File: src/rtl/mem_stage_pkg.sv
// Shared definitions for the memory-access stage: load/store info bit layout and FSM encoding.
// Optional feature macro used by this slice: MEM_MISALIGN_EXCP_EN.
package mem_stage_pkg;

    localparam int XLEN             = 32;
    localparam int LD_ST_INFO_WIDTH = 5;

    // ld_st_info layout: {unsigned, size[1:0], store, load}
    localparam int LS_LOAD     = 0;
    localparam int LS_STORE    = 1;
    localparam int LS_SIZE_LSB = 2;
    localparam int LS_UNSIGNED = 4;

    localparam logic [1:0] LS_SIZE_B = 2'b00;
    localparam logic [1:0] LS_SIZE_H = 2'b01;
    localparam logic [1:0] LS_SIZE_W = 2'b10;

    typedef enum logic [2:0] {
        ST_IDLE  = 3'd0,
        ST_REQ   = 3'd1,
        ST_WAIT  = 3'd2,
        ST_DONE  = 3'd3,
        ST_DRAIN = 3'd4
    } mem_state_e;

    function automatic logic [1:0] ls_size(input logic [LD_ST_INFO_WIDTH-1:0] info);
        return info[LS_SIZE_LSB +: 2];
    endfunction

endpackage

File: src/rtl/lsu_align.sv
// Combinational lane logic: byte enables, store-data replication and load extraction/extension.
// Addresses are treated at natural alignment (low bits below the access size are ignored).
module lsu_align
    import mem_stage_pkg::*;
(
    input  logic [1:0]      i_addr_lo,
    input  logic [1:0]      i_size,
    input  logic            i_unsigned,
    input  logic [XLEN-1:0] i_st_data,
    input  logic [XLEN-1:0] i_ld_raw,
    output logic [3:0]      o_be,
    output logic [XLEN-1:0] o_st_data,
    output logic [XLEN-1:0] o_ld_data
);

    logic [7:0]  w_byte;
    logic [15:0] w_half;

    assign w_byte = i_ld_raw[{i_addr_lo, 3'b000} +: 8];
    assign w_half = i_addr_lo[1] ? i_ld_raw[31:16] : i_ld_raw[15:0];

    // NOTE: every output gets a default before the case so no path leaves it unassigned (no latch).
    always_comb begin
        o_be      = 4'hF;
        o_st_data = i_st_data;
        o_ld_data = i_ld_raw;
        case (i_size)
            LS_SIZE_B: begin
                o_be      = 4'b0001 << i_addr_lo;
                o_st_data = {4{i_st_data[7:0]}};
                o_ld_data = i_unsigned ? {{(XLEN-8){1'b0}}, w_byte}
                                       : {{(XLEN-8){w_byte[7]}}, w_byte};
            end
            LS_SIZE_H: begin
                o_be      = 4'b0011 << {i_addr_lo[1], 1'b0};
                o_st_data = {2{i_st_data[15:0]}};
                o_ld_data = i_unsigned ? {{(XLEN-16){1'b0}}, w_half}
                                       : {{(XLEN-16){w_half[15]}}, w_half};
            end
            LS_SIZE_W: ;
            default: ;
        endcase
    end

endmodule

File: src/rtl/mem_stage.sv
// Memory-access pipeline stage: registers execute results, runs the data-bus request/grant/response
// FSM, aligns load data and hands off to write-back. Optional misalign traps: MEM_MISALIGN_EXCP_EN.
module mem_stage
    import mem_stage_pkg::*;
(
    input  logic                        clk,
    input  logic                        rst,
    input  logic                        mem_flush_i,
    input  logic                        EX_valid_i,
    output logic                        MEM_ready_o,
    output logic                        MEM_valid_o,
    input  logic                        WB_ready_i,
    input  logic [XLEN-1:0]             EX_pc_i,
    input  logic [XLEN-1:0]             EX_alu_res_i,
    input  logic [XLEN-1:0]             EX_rs2_rdata_i,
    input  logic [LD_ST_INFO_WIDTH-1:0] EX_ld_st_info_i,
    input  logic                        EX_rd_wen_i,
    input  logic [4:0]                  EX_rd_idx_i,
    input  logic                        EX_csr_wen_i,
    input  logic [11:0]                 EX_csr_idx_i,
    input  logic [5:0]                  EX_excp_i,
    output logic                        dbus_req_o,
    output logic                        dbus_we_o,
    output logic [XLEN-1:0]             dbus_addr_o,
    output logic [XLEN-1:0]             dbus_wdata_o,
    output logic [3:0]                  dbus_be_o,
    input  logic                        dbus_gnt_i,
    input  logic                        dbus_rvalid_i,
    input  logic                        dbus_err_i,
    input  logic [XLEN-1:0]             dbus_rdata_i,
    output logic                        MEM_rd_wen_o,
    output logic [4:0]                  MEM_rd_idx_o,
    output logic [XLEN-1:0]             MEM_alu_res_o,
    output logic                        MEM_op_load_o,
    output logic [XLEN-1:0]             MEM_rd_wdata_o,
    output logic                        MEM_ld_err_o,
    output logic                        MEM_st_err_o,
`ifdef MEM_MISALIGN_EXCP_EN
    output logic                        MEM_ld_misalign_o,
    output logic                        MEM_st_misalign_o,
`endif
    output logic [XLEN-1:0]             MEM_pc_o,
    output logic                        MEM_csr_wen_o,
    output logic [11:0]                 MEM_csr_idx_o,
    output logic [5:0]                  MEM_excp_o
);

    logic                        r_valid;
    mem_state_e                  r_state;
    logic [XLEN-1:0]             r_pc;
    logic [XLEN-1:0]             r_alu_res;
    logic [XLEN-1:0]             r_rs2;
    logic [XLEN-1:0]             r_rdata;
    logic [LD_ST_INFO_WIDTH-1:0] r_info;
    logic                        r_rd_wen;
    logic [4:0]                  r_rd_idx;
    logic                        r_csr_wen;
    logic [11:0]                 r_csr_idx;
    logic [5:0]                  r_excp;
    logic                        r_err;

    logic                        w_is_mem;
    logic                        w_req;
    logic                        w_fault;
    mem_state_e                  w_capture_state;
    logic [3:0]                  w_be;
    logic [XLEN-1:0]             w_st_data;
    logic [XLEN-1:0]             w_ld_data;

    assign w_is_mem = EX_ld_st_info_i[LS_LOAD] | EX_ld_st_info_i[LS_STORE];

`ifdef MEM_MISALIGN_EXCP_EN
    logic r_misalign;
    logic w_misalign;
    logic [1:0] w_ex_size;

    assign w_ex_size  = ls_size(EX_ld_st_info_i);
    assign w_misalign = w_is_mem &&
                        ((w_ex_size == LS_SIZE_H && EX_alu_res_i[0]) ||
                         (w_ex_size == LS_SIZE_W && EX_alu_res_i[1:0] != 2'b00));
    // A misaligned access never touches the bus; it completes as a trap.
    assign w_capture_state   = (w_is_mem && !w_misalign) ? ST_REQ : ST_DONE;
    assign w_fault           = r_err | r_misalign;
    assign MEM_ld_misalign_o = r_valid && r_misalign && r_info[LS_LOAD];
    assign MEM_st_misalign_o = r_valid && r_misalign && r_info[LS_STORE];
`else
    assign w_capture_state = w_is_mem ? ST_REQ : ST_DONE;
    assign w_fault         = r_err;
`endif

    assign w_req       = r_valid && (r_state == ST_REQ);
    assign MEM_valid_o = r_valid && (r_state == ST_DONE) && !mem_flush_i;
    assign MEM_ready_o = (r_state != ST_DRAIN) && (!r_valid || (MEM_valid_o && WB_ready_i));

    lsu_align u_align (
        .i_addr_lo  (r_alu_res[1:0]),
        .i_size     (ls_size(r_info)),
        .i_unsigned (r_info[LS_UNSIGNED]),
        .i_st_data  (r_rs2),
        .i_ld_raw   (r_rdata),
        .o_be       (w_be),
        .o_st_data  (w_st_data),
        .o_ld_data  (w_ld_data)
    );

    assign dbus_req_o   = w_req;
    assign dbus_we_o    = w_req && r_info[LS_STORE];
    assign dbus_addr_o  = w_req ? {r_alu_res[XLEN-1:2], 2'b00} : '0;
    assign dbus_wdata_o = w_req ? w_st_data : '0;
    assign dbus_be_o    = w_req ? w_be : '0;

    // Forwarding fields are live as soon as the instruction is held, whatever the FSM is doing.
    assign MEM_rd_wen_o   = r_valid && r_rd_wen && !w_fault;
    assign MEM_rd_idx_o   = r_valid ? r_rd_idx : '0;
    assign MEM_alu_res_o  = r_valid ? r_alu_res : '0;
    assign MEM_op_load_o  = r_valid && r_info[LS_LOAD];
    assign MEM_rd_wdata_o = !r_valid ? '0 : (r_info[LS_LOAD] ? w_ld_data : r_alu_res);
    assign MEM_ld_err_o   = r_valid && r_err && r_info[LS_LOAD];
    assign MEM_st_err_o   = r_valid && r_err && r_info[LS_STORE];
    assign MEM_pc_o       = r_valid ? r_pc : '0;
    assign MEM_csr_wen_o  = r_valid && r_csr_wen;
    assign MEM_csr_idx_o  = r_valid ? r_csr_idx : '0;
    assign MEM_excp_o     = r_valid ? r_excp : '0;

    // NOTE: state is updated with non-blocking assignments so every register samples pre-edge values.
    always_ff @(posedge clk or posedge rst) begin
        if (rst) begin
            r_valid   <= 1'b0;
            r_state   <= ST_IDLE;
            r_pc      <= '0;
            r_alu_res <= '0;
            r_rs2     <= '0;
            r_rdata   <= '0;
            r_info    <= '0;
            r_rd_wen  <= 1'b0;
            r_rd_idx  <= '0;
            r_csr_wen <= 1'b0;
            r_csr_idx <= '0;
            r_excp    <= '0;
            r_err     <= 1'b0;
`ifdef MEM_MISALIGN_EXCP_EN
            r_misalign <= 1'b0;
`endif
        end else if (MEM_ready_o) begin
            r_valid <= EX_valid_i;
            if (EX_valid_i) begin
                r_state   <= w_capture_state;
                r_pc      <= EX_pc_i;
                r_alu_res <= EX_alu_res_i;
                r_rs2     <= EX_rs2_rdata_i;
                r_rdata   <= '0;
                r_info    <= EX_ld_st_info_i;
                r_rd_wen  <= EX_rd_wen_i;
                r_rd_idx  <= EX_rd_idx_i;
                r_csr_wen <= EX_csr_wen_i;
                r_csr_idx <= EX_csr_idx_i;
                r_excp    <= EX_excp_i;
                r_err     <= 1'b0;
`ifdef MEM_MISALIGN_EXCP_EN
                r_misalign <= w_misalign;
`endif
            end else begin
                r_state <= ST_IDLE;
            end
        end else begin
            case (r_state)
                ST_REQ: begin
                    if (mem_flush_i) begin
                        // A grant in the flush cycle means a response is still owed.
                        r_valid <= 1'b0;
                        r_state <= dbus_gnt_i ? ST_DRAIN : ST_IDLE;
                    end else if (dbus_gnt_i) begin
                        r_state <= ST_WAIT;
                    end
                end
                ST_WAIT: begin
                    if (mem_flush_i) begin
                        r_valid <= 1'b0;
                        r_state <= dbus_rvalid_i ? ST_IDLE : ST_DRAIN;
                    end else if (dbus_rvalid_i) begin
                        r_rdata <= dbus_rdata_i;
                        r_err   <= dbus_err_i;
                        r_state <= ST_DONE;
                    end
                end
                ST_DONE: begin
                    if (mem_flush_i) begin
                        r_valid <= 1'b0;
                        r_state <= ST_IDLE;
                    end
                end
                ST_DRAIN: begin
                    if (dbus_rvalid_i) begin
                        r_state <= ST_IDLE;
                    end
                end
                default: ;
            endcase
        end
    end

endmodule

File: config.mk
export PLATFORM = asap7
export DESIGN_NAME = mem_stage
export DESIGN_NICKNAME = d
export VERILOG_FILES = /design/src/rtl/mem_stage_pkg.sv /design/src/rtl/lsu_align.sv /design/src/rtl/mem_stage.sv
export SDC_FILE = /design/constraint.sdc
export NUM_CORES = 1
export LEC_CHECK = 0
export BUFFER_PORTS_ARGS = -buffer_cell BUFx4_ASAP7_75t_R
export CAP_MARGIN = 15
export CORE_ASPECT_RATIO = 0.7
export CORE_MARGIN = 0.5
export CORE_UTILIZATION = 40
export CORNER = TC
export DETAILED_ROUTE_END_ITERATION = 8
export PLACE_DENSITY = 0.68
export SETUP_SLACK_MARGIN = 15.0
export SYNTH_ARGS = -nofsm -noshare
export SYNTH_HDL_FRONTEND = slang
export SYNTH_HIERARCHICAL = 1
export SYNTH_MINIMUM_KEEP_SIZE = 0
export SYNTH_SLANG_ARGS = --single-unit
File: constraint.sdc
# times in ps, capacitances in fF
create_clock -name clk -period 500 [get_ports clk]
set_input_delay 100 -clock clk [delete_from_list [all_inputs] [get_ports clk]]
set_output_delay 100 -clock clk [all_outputs]
set_load 1 [all_outputs]
==> results of run 1 <==
critical path, stage by stage, from the launching register on:
cell	delay [ps]
DFFASRHQNx1	71
INVx3	26
INVx2	22
OA211x2	56
AO222x2	45
AO21x1	22
AND2x2	21
BUFx4	27
logic make-up (layout without fill, tap and decap cells):
family	count (synthesis)	count (layout)
and+or+nand+nor	416	417
AOI/OAI and AO/OA	305	305
DFF	163	163
xor gates and xnor gates	1	1
other	2	165
buffers and inverters	211	534
repair_timing:
action                                  in CTS  in global routing
cloned                                       0                  1
resized for setup                            9                  2
hold buffers                                 0                  0
hold endpoints to repair                     0                  0
pin swaps                                    0                  1
endpoints found under the setup margin      32                 27
setup buffers                                2                  3
flip-flops by register name, summed over array words and instances (netlist names):
register   count
r_alu_res     32
r_pc          32
r_rdata       32
r_rs2         32
r_csr_idx     12
r_excp         6
r_info         5
r_rd_idx       5
r_state        3
r_csr_wen      1
r_err          1
r_rd_wen       1
r_valid        1
layout make-up:
type / instances / share of cell area, %
repair buffers: 382 / 20.18
tie cells: 165 / 3.718
inverters: 120 / 2.809
multi-input cells: 723 / 35.80
flip-flops and latches: 163 / 31.83
clock buffers: 21 / 3.140
well taps: 116 / 1.743
clock inverters: 11 / 0.7737
cells in the final DEF (no fill, tap or decap), types with 30 or more instances in the layout:
cell / instances
BUFx4: 359
AND2x2: 169
DFFASRHQNx1: 163
TIEHIx1: 163
OA21x2: 151
NAND2x1: 129
INVx1: 111
AO21x1: 96
NOR2x1: 92
AO22x2: 30
per-stage QoR:
stage               hold WS [ps]  instances  instance area (um^2)  setup WS (ps)  utilization [%]
floorplan                  66.64       1261                 152.0          126.6                -
global placement           68.58       1662                 185.5          68.23            52.23
detailed placement         69.07       1663                 185.7          58.66            52.28
CTS                        45.68       1697                 193.7          23.12            54.53
global route               43.61       1701                 194.1          14.81            54.65
finish                     48.91       1701                 194.1          27.90            54.65
how the worst max path moves through the flow:
stage	start	end	slack, ps	depth (start not counted)
after floorplan	r_alu_res[1]	MEM_rd_wdata_o[21]	127	9
after global placement	r_alu_res[1]	MEM_rd_wdata_o[19]	68	8
after detailed placement	r_alu_res[1]	MEM_rd_wdata_o[28]	59	8
after CTS	r_alu_res[0]	MEM_rd_wdata_o[8]	23	8
after global routing	r_info[3]	MEM_rd_wdata_o[31]	15	8
final	r_info[3]	MEM_rd_wdata_o[6]	28	7
report_power, final:
group | total [uW] | internal [uW] | leakage, uW | switching [uW]
sequential | 761 | 611 | 0.0291 | 151
combinational | 1520 | 853 | 0.128 | 663
clock | 452 | 270 | 0.0109 | 183
metal layers:
layer	vias up	wire, um	GRT usage [%]
M4	237	473	5.637
M3	806	1744	21.83
M7	-	0	0
M2	6233	1522	27.93
M1	4286	-	-
M6	0	0	0
M5	4	199	3.845
==> results by group, run 1 <==
Outcome
  – Status: complete, no violations

Route
  – Vias: 11.57k
  – Routed len/inst: approximately 2.3 um
  – Routed wire length: 3940 um
  – DRC viols: 0
  – Vias/cell: between 6 and 7
  – Antenna Violating Nets Remaining: 0
  – TritonRoute pass-1 iters: 4
  – First DRT Iteration DRCs: 293

Yosys
  – Asr flop ratio synth: 100.0%
  – Area contributors post-synth: DFFASRHQNx1 43%, OA21x2 11%, AND2x2 10%
  – Seq cells post-synth: 163
  – Post-synthesis cell type count: 34
  – Ys flop type: DFFASRHQNx1
  – Top-count cell post-synth: AND2x2
  – Combinational family with the most area after synthesis: simple AND/OR/NAND/NOR gates
  – Post-synthesis simple-gate area fraction: 25.30%
  – Post-Synthesis Cells: 1098
  – Seq/Total Area, Yosys: 42.66%
  – Yosys top cell by area: DFFASRHQNx1
  – Mapped Area: roughly 140 um^2
  – Post-synthesis compound-gate area fraction: 22.37%
  – Xor and xnor area share after synthesis: 0.1107%
  – Leading post-synthesis cells by instance count: 169 x AND2x2, 163 x DFFASRHQNx1, 151 x OA21x2
  – Adder-Cell Fraction of Synth Area: 0%
  – Syn Area/Cell: 0.1319 um^2
  – Synth top area share: 42.66%
  – Ys Warns: 33

Clocking
  – Root Buffer Master: BUFx8
  – H-tree levels: 4
  – Total CTS buffers: 17
  – Worst-Skew Late Latency: between 70 and 80 ps
  – CTS tree: done
  – CTS Sinks: ~160
  – CTS Buffer Depth: 2
  – Clock transition at path regs: about 16 ps

Setup path
  – Worst setup SP type: flop
  – Crit. End Element: output pin
  – Reg2Reg Depth: 6
  – WP data arrival: 372 ps
  – Flop-to-flop setup slack: around 71 ps
  – Data required, critical path: around 400 ps
  – Critical R2R Launch: r_state[1]
  – CP Max Fanout: 9
  – Setup CP Type: reg -> out
  – Critical R2R Capture: r_alu_res[1]

Place
  – Routability cong.: 0.5707
  – Post-detail-place hpwl: 2957 um
  – IO Port Bufs: 359

Timing
  – Rel. slew slack: 5.013%
  – Min Clock Period, post-route: 472.1 ps
  – Fin. Hold Viols: 0
  – Tightest Pin Transition: 304.0 ps
  – Fin crit share: 94.42%
  – Fin. max-slew vios: 0
  – Maximum clock rate: 2.118 GHz
  – # setup viols final: 0
  – RSZ-0062 raised after global routing: no
  – Final Skew: about 5.2 ps
  – Setup TNS: 0 ps

Pwr
  – Tot Pwr: ~2700 uW
  – P_leak: 0.1682 uW
  – Max VDD drop: ~4100 uV
  – Pwr dens: 14060 nW/um^2

Final layout
  – Seq. cell area: 61.79 um^2
  – Area grow syn2layout: 34.00%
  – Final antenna diode count: 0
  – Fillers: 1970
  – NumNets Final: 1738
  – Multi-input logic area: about 69 um^2
  – Ratio of cells with drive above 1 in the final layout: roughly 50%

GRT
  – Total GRT Usage: 11.94%
  – Total congestion overflow: 0
  – Vias in the first global route: 10.85k
  – Pin count of the biggest net entering global routing: 141
  – First-pass GRT wire length: 5948 um

Floorplanning
  – Die area: 401.8 um^2
  – FP Rows: 58
  – Initial Util: 40.78%
  – Io pins: 362
  – Core area: between 300 and 400 um^2
  – Die width: 23.74 um
  – Die height: 16.92 um

Hold path
  – Hold depth: 2
  – Hold EP: r_rdata[31]
  – Hold Path Class: in -> reg
  – Hold Path Origin: dbus_rdata_i[31]

Run
  – Maximum capacitance violations: 0
Note: power is estimated with default switching activity, not from simulation.
==> run 2: changes to the inputs <==
- RECOVER_POWER: not set -> 25
==> results by group, run 2 (synthesis gave the netlist of run 1 again) <==
Floorplanning
  – FP Rows: 58
  – Core area: 355.2 um^2
  – Io pins: 362
  – Die height: about 17 um
  – Die width: about 24 um
  – Die area: ~400 um^2
  – Initial Util: 40.78%

Hold path
  – Hold EP: r_rdata[31]
  – Hold depth: 2
  – Hold Path Class: in -> reg
  – Hold Path Origin: dbus_rdata_i[31]

Place
  – IO Port Bufs: between 300 and 400
  – Post-detail-place hpwl: 2957 um
  – Routability cong.: 0.5707

Final layout
  – Multi-input logic area: 69.49 um^2
  – Area grow syn2layout: 33.89%
  – Final antenna diode count: 0
  – Final core utilization: 54.61%
  – Seq. cell area: 61.79 um^2
  – NumNets Final: 1738
  – Most common cell after layout, fill and taps aside: BUFx4
  – Commonest non-fill, non-tap cells in the layout: 359 x BUFx4, 169 x AND2x2, 163 x DFFASRHQNx1, 163 x TIEHIx1, 151 x OA21x2
  – Fillers: 1974
  – Ratio of cells with drive above 1 in the final layout: 50.16%

Setup path
  – Data required, critical path: around 400 ps
  – Flop-to-flop setup slack: 71 ps
  – Crit. End Element: output pin
  – CP Max Fanout: 9
  – Critical R2R Capture: r_alu_res[1]
  – Worst path slowest cell: DFFASRHQNx1
  – Setup CP Type: reg -> out
  – Critical-path cell list: INVx3 -> INVx2 -> OA211x2 -> AO222x2 -> AO21x1 -> AND2x2 -> BUFx4
  – Reg2Reg Depth: 6
  – CP top delay family: compound AO/OA/AOI/OAI gates
  – Crit path largest cell delay: 71 ps
  – Worst setup SP type: flop
  – Critical R2R Launch: r_state[1]
  – WP data arrival: 373 ps
  – Worst Path Buf+Inv: 3

Clocking
  – Worst-Skew Late Latency: 78 ps
  – CTS Buffer Depth: 2
  – Clock transition at path regs: ~16 ps
  – H-tree levels: 4
  – CTS Sinks: 163
  – Hold Buf Count CTS: 0
  – Root Buffer Master: BUFx8
  – Total CTS buffers: 17
  – CTS tree: done

Timing
  – Final Skew: 5.171 ps
  – Tightest Pin Transition: 304.0 ps
  – RSZ-0062 raised after global routing: no
  – Fin. max-slew vios: 0
  – Setup TNS: 0 ps
  – Fin. Hold Viols: 0
  – Fin crit share: 94.57%
  – # setup viols final: 0
  – Min Clock Period, post-route: around 470 ps
  – Maximum clock rate: 2.115 GHz
  – Rel. slew slack: around 5%

Route
  – Routed wire length: about 3900 um
  – First DRT Iteration DRCs: 293
  – TritonRoute pass-1 iters: 4
  – Vias: ~12k
  – Vias/cell: 6.806
  – DRC viols: 0
  – Antenna Violating Nets Remaining: 0
  – Routed len/inst: 2.318 um

Pwr
  – P_leak: 0.1679 uW
  – Pwr dens: 14070 nW/um^2
  – Max VDD drop: 4093 uV

GRT
  – First-pass GRT wire length: 5948 um
  – Vias in the first global route: 10.85k
  – Total GRT Usage: a little under an eighth
  – M4 global-route usage: 5.637%
  – Grt M2 use: around 28%
  – Pin count of the biggest net entering global routing: 141
  – Total congestion overflow: 0
  – Grt M3 use: 21.83%
  – Grt peak-use layer: M2

Run
  – Maximum capacitance violations: 0

Outcome
  – Status: complete, no violations
run 2: changes by cell type in the layout (fill, tap and decap cells not counted):
| cell | before | now |
|---|---|---|
| BUFx2 | 0 | 3 |
| BUFx3 | 17 | 16 |
| BUFx6f | 3 | 1 |
run 2: worst max-delay path by stage:
stage	from	end	slack [ps]	cells after the start
global placement	r_alu_res[1]	MEM_rd_wdata_o[19]	68	8
CTS	r_alu_res[0]	MEM_rd_wdata_o[8]	23	8
detailed placement	r_alu_res[1]	MEM_rd_wdata_o[28]	59	8
floorplan	r_alu_res[1]	MEM_rd_wdata_o[21]	127	9
global route	r_info[3]	MEM_rd_wdata_o[31]	15	8
finish	r_info[3]	MEM_rd_wdata_o[6]	27	7
run 2: final cells by class:
type | instances | share of cell area, %
Multi-Input combinational cell | 723 | 35.83
Sequential cell | 163 | 31.86
Timing Repair Buffer | 382 | 20.12
Tie cell | 165 | 3.721
Clock buffer | 21 | 3.142
Inverter | 120 | 2.812
Tap cell | 116 | 1.744
Clock inverter | 11 | 0.7743
run 2: layer usage:
metal	vias to the layer above	wire length [um]
M1	4286	-
M2	6239	1526
M3	811	1744
M4	237	472
M5	4	199
M6	0	0
M7	-	0
run 2: stage by stage:
step	power (uW)	hold slack, ps	std cells	instance area, um^2	setup slack [ps]
2_1_floorplan	1854	66.64	1261	152.0	126.6
5_1_grt	2827	43.61	1701	193.9	14.81
3_5_place_dp	2260	69.07	1663	185.7	58.66
4_1_cts	2725	45.68	1697	193.7	23.12
6_report	2730	48.92	1701	193.9	27.15
3_3_place_gp	2248	68.58	1662	185.5	68.23
run 2: what timing repair did:
item / in CTS / in global routing
pin swaps: 0 / 1
resized for setup: 9 / 2
cloned: 0 / 1
endpoints found under the setup margin: 32 / 27
setup buffers: 2 / 3
run 2: report_power, final:
group	internal (uW)	switching (uW)	leakage (uW)
clock	270	183	0.0109
combinational	853	663	0.128
sequential	611	151	0.0291
total	1730	996	0.168
run 2: worst register-to-register path, stage delays in order (launching register included):
cell and delay, ps:
DFFASRHQNx1 93, OR3x1 45, OR3x1 37, AO21x2 32, BUFx10 33, NAND2x1 139
OA21x2 29
==> run 3: changes to the inputs <==
- MAX_ROUTING_LAYER: not set -> M5
==> results by group, run 3 (synthesis gave the netlist of run 1 again) <==
Setup path
  – Data required, critical path: 400 ps
  – CP top delay family: buffers and inverters
  – Critical R2R Launch: r_state[1]
  – Worst setup SP type: flop
  – Crit path largest cell delay: 67 ps
  – CP Max Fanout: 18
  – WP data arrival: 373 ps
  – Critical-path cell list: INVx2 -> BUFx3 -> NOR2x2 -> AO21x1 -> OA21x2 -> AO21x1 -> AND2x2 -> BUFx4
  – Setup CP Type: reg -> out
  – Worst path slowest cell: DFFASRHQNx1
  – Critical R2R Capture: r_csr_idx[5]
  – Reg2Reg Depth: 6
  – Flop-to-flop setup slack: 71 ps
  – Most frequent CP cell: AO21x1
  – Crit. End Element: output pin
  – Worst Path Buf+Inv: 3

Floorplanning
  – Core area: ~360 um^2
  – Initial Util: 40.78%
  – Die width: approximately 24 um
  – FP Rows: 58
  – Die area: 401.8 um^2
  – Io pins: 362
  – Die height: about 17 um

Timing
  – Maximum clock rate: 2.114 GHz
  – Final WS setup: 27.02 ps
  – # setup viols final: 0
  – Min Clock Period, post-route: 473.0 ps
  – RSZ-0062 raised after global routing: no
  – Rel. slew slack: 2.061%
  – Setup TNS: 0 ps
  – Fin. Hold Viols: 0
  – Fin. max-slew vios: 0
  – Tightest Pin Transition: 313.4 ps
  – Fin crit share: 94.60%
  – Final Skew: 6.241 ps

GRT
  – Vias in the first global route: between 10k and 15k
  – Grt M3 use: 20.98%
  – Grt peak-use layer: M2
  – Pin count of the biggest net entering global routing: 114
  – First-pass GRT wire length: 5856 um
  – Total GRT Usage: ~15%
  – M4 global-route usage: 5.791%
  – Total congestion overflow: 0
  – Grt M2 use: 27.71%

Clocking
  – Worst-Skew Late Latency: 79 ps
  – Clock transition at path regs: ~15 ps
  – H-tree levels: 4
  – Root Buffer Master: BUFx8
  – Hold Buf Count CTS: 0
  – CTS Sinks: 163
  – CTS tree: done
  – CTS Buffer Depth: 2
  – Total CTS buffers: 17

Route
  – M2 WL: 1521 um
  – Routed len/inst: 2.306 um
  – Wire length on M4: ~490 um
  – Routed wire length: 3925 um
  – M3 Wirelength: 1709 um
  – Antenna Violating Nets Remaining: 0
  – Vias: 11.38k
  – First DRT Iteration DRCs: 211
  – DRC viols: 0
  – Vias/cell: 6.685
  – TritonRoute pass-1 iters: 7

Final layout
  – NumNets Final: 1740
  – Ratio of cells with drive above 1 in the final layout: 50.19%
  – Final antenna diode count: 0
  – Commonest non-fill, non-tap cells in the layout: 359 x BUFx4, 169 x AND2x2, 163 x DFFASRHQNx1, 163 x TIEHIx1, 151 x OA21x2
  – Most common cell after layout, fill and taps aside: BUFx4
  – Post-route insts no fill: 1702
  – Area grow syn2layout: 33.51%

Outcome
  – Status: complete, no violations

Pwr
  – Max VDD drop: 5171 uV
  – P_leak: 0.1675 uW
  – Tot Pwr: 2716 uW
  – Pwr dens: approximately 14000 nW/um^2

Place
  – DP Cell Count: ~1.7k
  – IO Port Bufs: 359
  – Post-detail-place hpwl: slightly below 3000 um
  – Routability cong.: approximately 0.63
  – Pre-CTS worst setup slack: 61.31 ps

Hold path
  – Hold Path Class: in -> reg
  – Hold EP: r_rdata[7]
  – Hold Path Origin: dbus_rdata_i[7]
  – Hold depth: 2

Run
  – Maximum capacitance violations: 0
run 3: changes by cell type in the layout (fill, tap and decap cells not counted):
cell / delta
BUFx2: +3
INVx5: -3
BUFx10: -2
BUFx3: +2
BUFx6f: +2
CKINVDCx5p33: -2
BUFx8: +1
INVx2: +1
INVx6: -1
run 3: what timing repair did:
item	4_1_cts	5_1_grt
setup endpoints to repair	32	20
setup buffers	1	5
pin swaps	0	1
gates resized for setup	9	1
gates cloned	0	1
run 3: through the flow:
stage | hold slack [ps] | area, um^2 | util (%)
2_1_floorplan | 66.64 | 152.0 | -
3_3_place_gp | 68.77 | 185.5 | 52.22
3_5_place_dp | 69.31 | 185.6 | 52.26
4_1_cts | 44.54 | 192.9 | 54.31
5_1_grt | 44.47 | 193.4 | 54.45
6_report | 49.18 | 193.4 | 54.45
run 3: worst register-to-register path: stages (launching register included):
cell         delay (ps)
DFFASRHQNx1          93
OR3x1                46
OR3x1                36
AO21x2               34
BUFx6f               34
NAND2x1             137
OA21x2               29
run 3: metal layers:
metal	part of all wire, %	vias to the layer above
M7	0	-
M6	0	0
M5	5.1	0
M4	13	231
M3	44	776
M2	39	6082
M1	-	4289
run 3: cell type report:
type                       count  area, um^2
fill                        1991       161.8
multi-input combinational    723       69.49
sequential                   163       61.79
timing repair buffer         384       39.07
tie                          165       7.217
clock buffer                  25       6.488
inverter                     120       5.438
tap                          116       3.383
clock inverter                 6      0.5103
run 3: worst max-delay path by stage:
stage | cells past startpoint | to | start | slack [ps]
final | 8 | MEM_rd_wdata_o[30] | r_info[3] | 27
after global routing | 7 | MEM_rd_wdata_o[0] | r_info[3] | 17
after CTS | 8 | MEM_rd_wdata_o[26] | r_alu_res[1] | 19
after detailed placement | 8 | MEM_rd_wdata_o[26] | r_alu_res[1] | 61
after global placement | 8 | MEM_rd_wdata_o[19] | r_alu_res[1] | 68
after floorplan | 9 | MEM_rd_wdata_o[21] | r_alu_res[1] | 127
run 3: where the power goes:
group | leakage (uW) | internal (uW) | switching (uW)
sequential | 0.0291 | 611 | 150
combinational | 0.128 | 850 | 662
clock | 0.0106 | 275 | 169
